**src/rtl/alu_result_tx.sv**
```systemverilog
// UART-style serial transmitter for one 8-bit ALU result: start bit, 8 data bits LSB-first, stop bit.
// An invert flag captured at acceptance sends the complement of the byte instead.
module alu_result_tx #(
  parameter int CLKS_PER_BIT = 4
) (
  input  logic       clk,
  input  logic       rst,
  input  logic [7:0] din,
  input  logic       din_valid,
  output logic       din_ready,
  input  logic       invert,
  output logic       tx,
  output logic       busy,
  output logic       done
);

  localparam int CW = (CLKS_PER_BIT > 1) ? $clog2(CLKS_PER_BIT) : 1;
  localparam logic [CW-1:0] CYC_LAST = CW'(CLKS_PER_BIT - 1);

  typedef enum logic [1:0] {
    IDLE  = 2'd0,
    START = 2'd1,
    DATA  = 2'd2,
    STOP  = 2'd3
  } state_t;

  state_t        state;
  logic [7:0]    shreg;
  logic [2:0]    bit_idx;
  logic [CW-1:0] cyc;
  logic          bit_end;

  // Handshake: a byte moves when din_valid && din_ready at a rising edge.
  // din_ready depends on state only, so the producer never sees a combinational path.
  assign din_ready = (state == IDLE);
  assign bit_end   = (cyc == CYC_LAST);

  always_ff @(posedge clk) begin
    if (rst) begin
      state   <= IDLE;
      shreg   <= 8'h00;
      bit_idx <= 3'd0;
      cyc     <= '0;
      tx      <= 1'b1;
      busy    <= 1'b0;
      done    <= 1'b0;
    end else begin
      done <= 1'b0;
      case (state)
        IDLE: begin
          tx <= 1'b1;
          if (din_valid) begin
            shreg   <= invert ? ~din : din;
            state   <= START;
            cyc     <= '0;
            bit_idx <= 3'd0;
            tx      <= 1'b0;
            busy    <= 1'b1;
          end
        end
        START: begin
          if (bit_end) begin
            state   <= DATA;
            cyc     <= '0;
            bit_idx <= 3'd0;
            tx      <= shreg[0];
          end else begin
            cyc <= cyc + 1'b1;
          end
        end
        DATA: begin
          if (bit_end) begin
            cyc <= '0;
            if (bit_idx == 3'd7) begin
              state <= STOP;
              tx    <= 1'b1;
            end else begin
              bit_idx <= bit_idx + 3'd1;
              tx      <= shreg[bit_idx + 3'd1];
            end
          end else begin
            cyc <= cyc + 1'b1;
          end
        end
        STOP: begin
          if (bit_end) begin
            // done lands in the first IDLE cycle, where din_ready is already high.
            state <= IDLE;
            cyc   <= '0;
            busy  <= 1'b0;
            done  <= 1'b1;
          end else begin
            cyc <= cyc + 1'b1;
          end
        end
        default: begin
          state <= IDLE;
          tx    <= 1'b1;
          busy  <= 1'b0;
        end
      endcase
    end
  end

endmodule

```
**config.mk**
```make
export PLATFORM = asap7
export DESIGN_NAME = alu_result_tx
export DESIGN_NICKNAME = d
export VERILOG_FILES = /design/src/rtl/alu_result_tx.sv
export SDC_FILE = /design/constraint.sdc
export NUM_CORES = 1
export LEC_CHECK = 0
export ABC_AREA = 0
export BUFFER_PORTS_ARGS = -buffer_cell BUFx2_ASAP7_75t_R
export CAP_MARGIN = 15
export CORE_MARGIN = 1.5
export CORE_UTILIZATION = 34
export CORNER = WC
export DETAILED_ROUTE_END_ITERATION = 10
export GPL_TIMING_DRIVEN = 0
export PLACE_DENSITY_LB_ADDON = 0.3
export SYNTH_ARGS = -nofsm -noshare
export SYNTH_HDL_FRONTEND = slang
export SYNTH_SLANG_ARGS = --single-unit
```
**constraint.sdc**
```tcl
# times in ps, capacitances in fF
create_clock -name clk -period 325 [get_ports clk]
set_clock_uncertainty 10 [all_clocks]
set_input_delay 0 -clock clk [delete_from_list [all_inputs] [get_ports clk]]
set_output_delay 0 -clock clk [all_outputs]
set_load 5 [all_outputs]
```
==> results of run 1 <==
[logic make-up after synthesis]
kind of cell / Yosys count
AOI/OAI and AO/OA: 27
xor gates and xnor gates: 8
adders and majority gates: 1
buffers and inverters: 29
DFF: 18
and+or+nand+nor: 41
[worst max path at each step]
| stage | depth (start not counted) | endpoint |
|---|---|---|
| finish | 6 | bit_idx[1] |
| global route | 6 | bit_idx[2] |
| CTS | 6 | bit_idx[1] |
| detailed placement | 6 | bit_idx[1] |
| global placement | 6 | bit_idx[1] |
| floorplan | 7 | bit_idx[1] |
[power by group through the flow]
| stage | registers, uW | logic [uW] | clock network, uW |
|---|---|---|---|
| 3_3_place_gp | 59.6 | 24.4 | 0 |
| 4_1_cts | 57.2 | 27.5 | 23.5 |
| 6_report | 57.2 | 28.2 | 23.2 |
| 3_5_place_dp | 59.7 | 24.5 | 0 |
| 5_1_grt | 57.4 | 29.5 | 24.7 |
| 2_1_floorplan | 59.4 | 20.4 | 0 |
[layer usage]
layer  share of wire [%]  global-route usage (%)
M2                    40                   7.626
M3                    50                   7.882
M4                   7.4                   1.970
M5                   1.8                   1.041
M6                     0                       0
M7                     0                       0
[critical path, cell delays in order (launching register included)]
cell,delay (ps)
DFFHQNx1,88
BUFx6f,35
OR3x1,46
AND4x2,33
AOI211x1,41
AO21x1,36
AO32x1,36
[per-stage QoR]
step / util, % / instance area [um^2]
floorplan: - / 15.45
global placement: 41.20 / 17.88
global route: 46.10 / 20.00
CTS: 45.13 / 19.58
detailed placement: 41.20 / 17.88
finish: 46.10 / 20.00
[registers in the layout, indices dropped and copies added, names as in the netlist]
name	count
bit_idx	3
busy	1
cyc	2
done	1
shreg	8
state	2
tx	1
[timing repair]
| action | CTS | global route |
|---|---|---|
| setup buffers | 13 | 1 |
| gates resized for setup | 16 | 1 |
| hold endpoints to repair | 4 | 4 |
| hold buffers | 6 | 4 |
| cloned | 1 | 0 |
| setup endpoints to repair | 11 | 11 |
| pin swaps | 15 | 6 |
[layout by cell type, fill, tap and decap left out, drive strengths merged, types with 3 or more instances in the layout]
cell type,instances
DFFHQN,18
AND2,5
AO32,3
OA21,6
AND4,3
INV,14
OA211,10
AO21,3
OR3,8
NAND2,16
BUF,49
AND3,5
XOR2,6
[area by class of cell]
type / instances / area (um^2)
Clock buffer: 3 / 0.2187
Timing Repair Buffer: 39 / 3.208
Fill cell: 227 / 23.39
Tap cell: 48 / 1.400
Buffer: 7 / 0.8456
Inverter: 14 / 0.6269
Multi-Input combinational cell: 77 / 8.456
Sequential cell: 18 / 5.249
==> impl_metrics.env, run 1 <==
export IMPL_clock_root_buffer="BUFx2"
export IMPL_yosysTopAreaCellShare_pct=34.29
export IMPL_synth_main_ff_cell="DFFHQNx1"
export IMPL_die_y_um=9.710
export IMPL_grt_total_usage_pct=3.833
export IMPL_clock_fmax_ghz=2.931
export IMPL_r2r_end="bit_idx[1]"
export IMPL_synth_comb_area_leader="simple AND/OR/NAND/NOR gates"
export IMPL_dr_pass1_iters=2
export IMPL_clock_sinks=18
export IMPL_clk_latency_ps=67
export IMPL_synthSimpleGateAreaFrac_pct=24.00
export IMPL_numCtsBuffers=3
export IMPL_grt_max_degree=11
export IMPL_nets=172
export IMPL_die_x_um=9.710
export IMPL_synthTopCellsByArea="DFFHQNx1 (34%), NAND2x1 (9.1%), OA211x2 (7.6%)"
export IMPL_seq_power_share_pct=52.7
export IMPL_final_setup_tns_ps=-105.4
export IMPL_yosysTopAreaCell="DFFHQNx1"
export IMPL_wire_per_inst_um=1.369
export IMPL_avgSynthCellArea_um2=0.1235
export IMPL_grt_pass1_vias=1087
export IMPL_ys_top_cells_by_count="DFFHQNx1 (18), NAND2x1 (16), INVx1 (13)"
export IMPL_htreeDepth=1
export IMPL_p_total_uw=108.6
export IMPL_ys_seq_area_share_pct=34.29
export IMPL_place_gp_congestion=0.4827
export IMPL_clkTransAtPathRegs_ps=49
export IMPL_antenna_cells=0
export IMPL_tritoncts="done"
export IMPL_dp_cells=186
export IMPL_rr_startpoint="bit_idx[1]"
export IMPL_swShare_pct=26.99
export IMPL_clkPwrFrac_pct=21.4
export IMPL_path_max_fanout=4
export IMPL_yosysMostFrequentCell="DFFHQNx1"
export IMPL_crit_type="flip-flop to flip-flop"
export IMPL_pin_count=16
export IMPL_intPower_uw=79.06
export IMPL_p_sw_uw=29.32
export IMPL_finalNonFillerCells=206
export IMPL_layout_min_cycle_time_ps=341.2
export IMPL_outcome="finished, violations left"
export IMPL_syn2layout_area_growth_pct=30.67
export IMPL_clock_path_buffers=2
export IMPL_grt_pass1_wl_um=477
export IMPL_crit_arrival_ps=381
export IMPL_crit_required_ps=365
export IMPL_synth_adder_area_share_pct=0.8571
export IMPL_synth_xor_xnor_area_share_pct=8.381
export IMPL_vias=1136
export IMPL_violations="negative setup slack"
export IMPL_finalMaxSlewViolations=0
export IMPL_initial_core_util_pct=35.28
export IMPL_combPwrFrac_pct=26.0
export IMPL_powerDensity_mw_per_mm2=5430
export IMPL_max_slew_margin_pct=76.82
export IMPL_drc=0
export IMPL_leakage_uw=0.2482
export IMPL_routed_wl_um=282
export IMPL_min_to="shreg[0]"
export IMPL_dpl_hpwl_um=193
export IMPL_drtIter0Drc=7
export IMPL_synth_fp_nets=136
export IMPL_dp_slack_ps=-55.72
export IMPL_synth_seq_cells=18
export IMPL_grt_overflow=0
export IMPL_tightest_slew_ps=74.18
export IMPL_min_period_over_period_pct=105.0
export IMPL_timing_hold_ws_ps=1.146
export IMPL_hold_class="input pin to flip-flop"
export IMPL_yosysUniqueCellTypes=26
export IMPL_synth_compound_area_share_pct=20.19
export IMPL_min_path_cells=3
export IMPL_critPathLaunchType="flip-flop"
export IMPL_setup_ws_ps=-16.22
export IMPL_synth_cells=124
export IMPL_avgViaCountPerCell=5.515
export IMPL_yosys_warnings=1
export IMPL_finalHoldViolCount=0
export IMPL_setup_viol=9
export IMPL_min_delay_start="din[0]"
export IMPL_crit_start="bit_idx[1]"
export IMPL_wl_m3_um=140
export IMPL_port_buffers=14
export IMPL_wl_m4_um=21
export IMPL_drv_cap=0
export IMPL_die_area_um2=94.28
export IMPL_row_count=24
export IMPL_end_kind="flip-flop"
export IMPL_vdd_drop_max_mv=1.130
export IMPL_r2r_cells=6
export IMPL_synthArstFlopShare_pct=0
export IMPL_ant_nets=0
export IMPL_core_area_um2=43.39
export IMPL_synth_area_um2=15.31
export IMPL_rsz0062_at_grt="true"
export IMPL_wl_m2_um=114
export IMPL_drive_above_1_share_pct=54.43
export IMPL_reg2reg_setup_slack_ps=-16
No activity file was read; power rests on OpenSTA's default activity.
==> inputs of run 2 (changes only) <==
Settings changed: CORE_ASPECT_RATIO set to 1.4, CORE_MARGIN 1.5 to not set.
==> run 2 against run 1 <==
  * The flow still finishes with violations (negative setup slack)
  * Register-to-register slack better by 4 ps
  * Sequential share of layout area up 0.29 points
  * Combinational power down 2%
  * First-iteration DRC count down 57%
  * Wire length down 9.2%
  * Die area down 19%
  * Global-route usage up 0.73 points
  * Critical path depth unchanged
  * Critical path type unchanged
  * Largest power group unchanged
  * Highest routed layer unchanged
==> impl_metrics.env, run 2 (synthesized netlist as in run 1, its figures left out) <==
export IMPL_die_y_um=9.939
export IMPL_critical_path_buf_inv_count=3
export IMPL_place_gp_congestion=0.4925
export IMPL_clock_path_buffers=2
export IMPL_die_area_um2=76.24
export IMPL_leakage_uw=0.2375
export IMPL_critPathLaunchType="flip-flop"
export IMPL_htreeDepth=1
export IMPL_dpl_instance_area_um2=18.17
export IMPL_finalMaxSlewViolations=0
export IMPL_crit_family="simple AND/OR/NAND/NOR gates"
export IMPL_grt_pass1_vias=1058
export IMPL_crit_required_ps=368
export IMPL_antenna_cells=0
export IMPL_dr_pass1_iters=2
export IMPL_die_x_um=7.671
export IMPL_cpPeakStageDelay_ps=88
export IMPL_worst_path_max_delay_cell="DFFHQNx1"
export IMPL_vdd_drop_max_mv=2.255
export IMPL_wire_per_inst_um=1.191
export IMPL_numCtsBuffers=3
export IMPL_row_count=29
export IMPL_clock_root_buffer="BUFx2"
export IMPL_grt_pass1_wl_um=440
export IMPL_syn2layout_area_growth_pct=29.24
export IMPL_ant_nets=0
export IMPL_core_area_um2=43.97
export IMPL_reg_largest_list="shreg x8, bit_idx x3"
export IMPL_rsz0062_at_grt="true"
export IMPL_grt_max_degree=11
export IMPL_pin_count=16
export IMPL_crit_arrival_ps=380
export IMPL_avgViaCountPerCell=5.051
export IMPL_powerDensity_mw_per_mm2=5426
export IMPL_clkTransAtPathRegs_ps=47
export IMPL_drive_above_1_share_pct=53.50
export IMPL_tritoncts="done"
export IMPL_hold_class="input pin to flip-flop"
export IMPL_crit_chain="BUFx6f, BUFx6f, OR3x1, OA211x2, OR3x1, INVx1"
export IMPL_finalHoldViolCount=0
export IMPL_tightest_slew_ps=76.70
export IMPL_end_kind="flip-flop"
export IMPL_clk_latency_ps=66
export IMPL_stdcell_area_um2=19.79
export IMPL_clock_fmax_ghz=2.967
export IMPL_port_buffers=14
export IMPL_crit_type="flip-flop to flip-flop"
export IMPL_path_max_fanout=5
export IMPL_final_cell_mix="BUFx2 (37), DFFHQNx1 (18), NAND2x1 (15)"
export IMPL_drtIter0Drc=3
export IMPL_routed_wl_um=256
export IMPL_vias=1086
export IMPL_grt_total_usage_pct=4.558
export IMPL_grt_overflow=0
export IMPL_p_total_uw=107.4
export IMPL_violations="negative setup slack"
export IMPL_drc=0
export IMPL_clock_sinks=18
export IMPL_setup_ws_ps=-12.02
export IMPL_drv_cap=0
export IMPL_min_period_over_period_pct=103.7
export IMPL_dpl_hpwl_um=189.4
export IMPL_initial_core_util_pct=34.81
export IMPL_setup_viol=5
export IMPL_outcome="finished, violations left"
export IMPL_nets=171
export IMPL_max_slew_margin_pct=76.03
export IMPL_layout_min_cycle_time_ps=337.0
export IMPL_top_register="shreg"
export IMPL_largest_reg_flops=8
export IMPL_final_common_cell="BUFx2"
run 2: changes by cell type in the layout (fill, tap and decap cells not counted):
cell | before | now
BUFx2 | 41 | 37
INVx2 | 1 | 0
OR2x6 | 1 | 0
BUFx3 | 2 | 7
OR2x2 | 0 | 1
INVx3 | 0 | 1
NAND2x1 | 14 | 15
NAND2x2 | 2 | 1
BUFx12f | 2 | 0
run 2: worst paths after layout:
path | start | endpoint | slack, ps | cells past startpoint
setup / recovery | state[1] | state[0] | -12 | 6
hold / removal | din_valid | cyc[1] | 2 | 4
setup reg to reg | state[1] | state[0] | -12 | 6
hold reg to reg | state[1] | done | 111 | 3
run 2: per-layer routing:
metal | track usage (%) | wire (um) | up-vias
M7 | 0 | 0 | -
M5 | 2.005 | 8 | 0
M3 | 9.779 | 137 | 25
M2 | 8.412 | 94 | 578
M1 | - | - | 474
M6 | 0 | 0 | 0
M4 | 1.857 | 15 | 9
run 2: metrics by stage:
step / TNS [ps] / std cells / utilization, % / worst slack (ps) / hold slack, ps
after floorplan: -84.00 / 124 / - / -31.71 / -18.68
after global routing: -124.7 / 215 / 44.99 / -18.36 / 1.457
after detailed placement: -238.6 / 196 / 41.31 / -53.84 / 19.68
final: -34.45 / 215 / 44.99 / -12.02 / 2.431
after global placement: -226.7 / 196 / 41.31 / -53.72 / 19.14
after CTS: -76.83 / 213 / 44.53 / -17.74 / 2.130
run 2: final cells by class:
type | instances | area, um^2
buffer | 12 | 1.079
tap | 58 | 1.691
timing repair buffer | 33 | 2.595
sequential | 18 | 5.249
fill | 223 | 24.19
multi-input combinational | 77 | 8.311
inverter | 14 | 0.6415
clock buffer | 3 | 0.2187
run 2: power by group:
part / total (uW) / switching (uW) / internal [uW] / leakage [uW]
Sequential: 57.1 / 1.87 / 55.2 / 0.0495
Clock: 22.7 / 15.3 / 7.48 / 0.00283
Combinational: 27.5 / 11.2 / 16.2 / 0.185
Total: 107 / 28.3 / 78.8 / 0.237
run 2: what timing repair did:
action	in CTS	in global routing
setup endpoints to repair	11	12
pin swaps	9	6
setup buffers	11	3
endpoints found under the hold margin	4	0
gates resized for setup	7	4
hold buffers	5	0
run 2: tightest hold or removal path: stages:
cell	delay [ps]
BUFx2	19
BUFx2	31
OA21x2	34
AOI211x1	22
==> inputs of run 3 (changes only) <==
Settings changed: CORE_UTILIZATION 34 to 51.
==> run 3 against run 2 <==
  * The flow still finishes with violations (negative setup slack)
  * Clock power is 4% lower
  * Critical endpoint is now bit_idx[1]
  * Global-route usage is 1.5 points higher
  * Highest routed layer unchanged
  * Worst hold slack gained 9.3 ps
  * Largest cell class unchanged
  * Die area decreased by 26%
  * Maximum frequency decreased by 4.6%
==> impl_metrics.env, run 3 (synthesized netlist as in run 1, its figures left out) <==
export IMPL_wire_per_inst_um=1.244
export IMPL_core_area_um2=28.50
export IMPL_crit_type="flip-flop to flip-flop"
export IMPL_end_kind="flip-flop"
export IMPL_wl_m4_um=20
export IMPL_outcome="finished, violations left"
export IMPL_worst_path_max_delay_cell="DFFHQNx1"
export IMPL_clock_sinks=18
export IMPL_htreeDepth=1
export IMPL_final_cell_mix="BUFx2 (37), DFFHQNx1 (18), NAND2x1 (15)"
export IMPL_antenna_cells=0
export IMPL_grt_total_usage_pct=6.071
export IMPL_grt_overflow=0
export IMPL_rsz0062_at_grt="true"
export IMPL_initial_core_util_pct=53.71
export IMPL_crit_arrival_ps=409
export IMPL_die_area_um2=56.24
export IMPL_largest_reg_flops=8
export IMPL_finalHoldViolCount=0
export IMPL_drive_above_1_share_pct=54.09
export IMPL_crit_required_ps=381
export IMPL_dpl_hpwl_um=178.8
export IMPL_hold_class="input pin to flip-flop"
export IMPL_top_register="shreg"
export IMPL_grt_max_degree=11
export IMPL_die_y_um=8.482
export IMPL_avgViaCountPerCell=5.410
export IMPL_crit_chain="BUFx6f, INVx3, AND4x2, AOI211x1, AO21x1, AO32x1, BUFx3"
export IMPL_clk_latency_ps=65
export IMPL_crit_family="compound AO/OA/AOI/OAI gates"
export IMPL_p_total_uw=106.7
export IMPL_drc=0
export IMPL_wl_m2_um=88
export IMPL_vdd_drop_max_mv=2.779
export IMPL_reg_largest_list="shreg x8, bit_idx x3"
export IMPL_powerDensity_mw_per_mm2=5458
export IMPL_drv_cap=0
export IMPL_numCtsBuffers=3
export IMPL_violations="negative setup slack"
export IMPL_setup_ws_ps=-28.32
export IMPL_clock_fmax_ghz=2.830
export IMPL_leakage_uw=0.2413
export IMPL_clock_root_buffer="BUFx2"
export IMPL_wl_m3_um=139
export IMPL_finalMaxSlewViolations=0
export IMPL_critical_path_buf_inv_count=3
export IMPL_layout_min_cycle_time_ps=353.3
export IMPL_tritoncts="done"
export IMPL_cpPeakStageDelay_ps=88
export IMPL_routed_wl_um=255
export IMPL_max_slew_margin_pct=77.60
export IMPL_tightest_slew_ps=71.68
export IMPL_place_gp_congestion=0.4701
export IMPL_grt_pass1_wl_um=426
export IMPL_final_common_cell="BUFx2"
export IMPL_die_x_um=6.630
export IMPL_drtIter0Drc=34
export IMPL_pin_count=16
export IMPL_grt_pass1_vias=1045
export IMPL_min_period_over_period_pct=108.7
export IMPL_row_count=23
export IMPL_utilization_pct=68.59
export IMPL_critPathLaunchType="flip-flop"
export IMPL_clkTransAtPathRegs_ps=43
export IMPL_path_max_fanout=5
export IMPL_ant_nets=0
export IMPL_port_buffers=14
export IMPL_vias=1109
export IMPL_dr_pass1_iters=4
export IMPL_setup_viol=8
export IMPL_clock_path_buffers=2
export IMPL_nets=173
export IMPL_syn2layout_area_growth_pct=27.71
[run 3: cell count changes in the layout (fill, tap and decap cells not counted)]
cell    before  now
BUFx3        7   10
BUFx6f       4    3
[run 3: final timing paths]
kind | slack [ps] | startpoint | cells past startpoint | end
worst min register to register | 113 | state[1] | 3 | done
worst min-delay path | 12 | rst | 5 | state[0]
worst max register to register | -28 | state[1] | 7 | bit_idx[1]
worst max-delay path | -28 | state[1] | 7 | bit_idx[1]
[run 3: layer usage]
metal	part of all wire [%]	GRT usage, %
M7	0	0
M2	35	10.61
M6	0	0
M5	2.4	2.554
M4	7.8	2.221
M3	55	13.90
[run 3: where the power goes]
group          switching [uW]  total [uW]  internal (uW)
clock                    14.4        21.8           7.47
combinational            11.3        27.7           16.3
sequential               1.90        57.1           55.2
[run 3: cell type report]
type | instances | area, um^2
fillers | 170 | 8.952
plain buffers | 13 | 1.166
clock buffers | 3 | 0.2187
multi-input cells | 77 | 8.311
repair buffers | 34 | 2.624
inverters | 14 | 0.6415
flip-flops and latches | 18 | 5.249
well taps | 46 | 1.341
[run 3: worst min-delay path: stages]
cell and delay (ps):
BUFx2 19, BUFx2 27, BUFx2 32, OR3x1 24, INVx1 10
[run 3: metrics by stage]
| stage | instance area, um^2 | TNS [ps] | cells | hold WS (ps) | worst slack [ps] |
|---|---|---|---|---|---|
| 6_report | 19.55 | -89.05 | 205 | 11.70 | -28.32 |
| 5_1_grt | 19.55 | -194.9 | 205 | 13.17 | -33.94 |
| 4_1_cts | 19.30 | -119.2 | 202 | 7.781 | -29.90 |
| 3_5_place_dp | 17.82 | -226.4 | 184 | 18.72 | -56.12 |
| 3_3_place_gp | 17.82 | -198.0 | 184 | 19.28 | -49.60 |
| 2_1_floorplan | 15.45 | -84.00 | 124 | -18.68 | -31.71 |
[run 3: repair_timing]
action / in CTS / in global routing
endpoints found under the setup margin: 10 / 11
pin swaps: 2 / 5
endpoints found under the hold margin: 4 / 0
hold buffers: 5 / 0
resized for setup: 4 / 5
setup buffers: 11 / 4
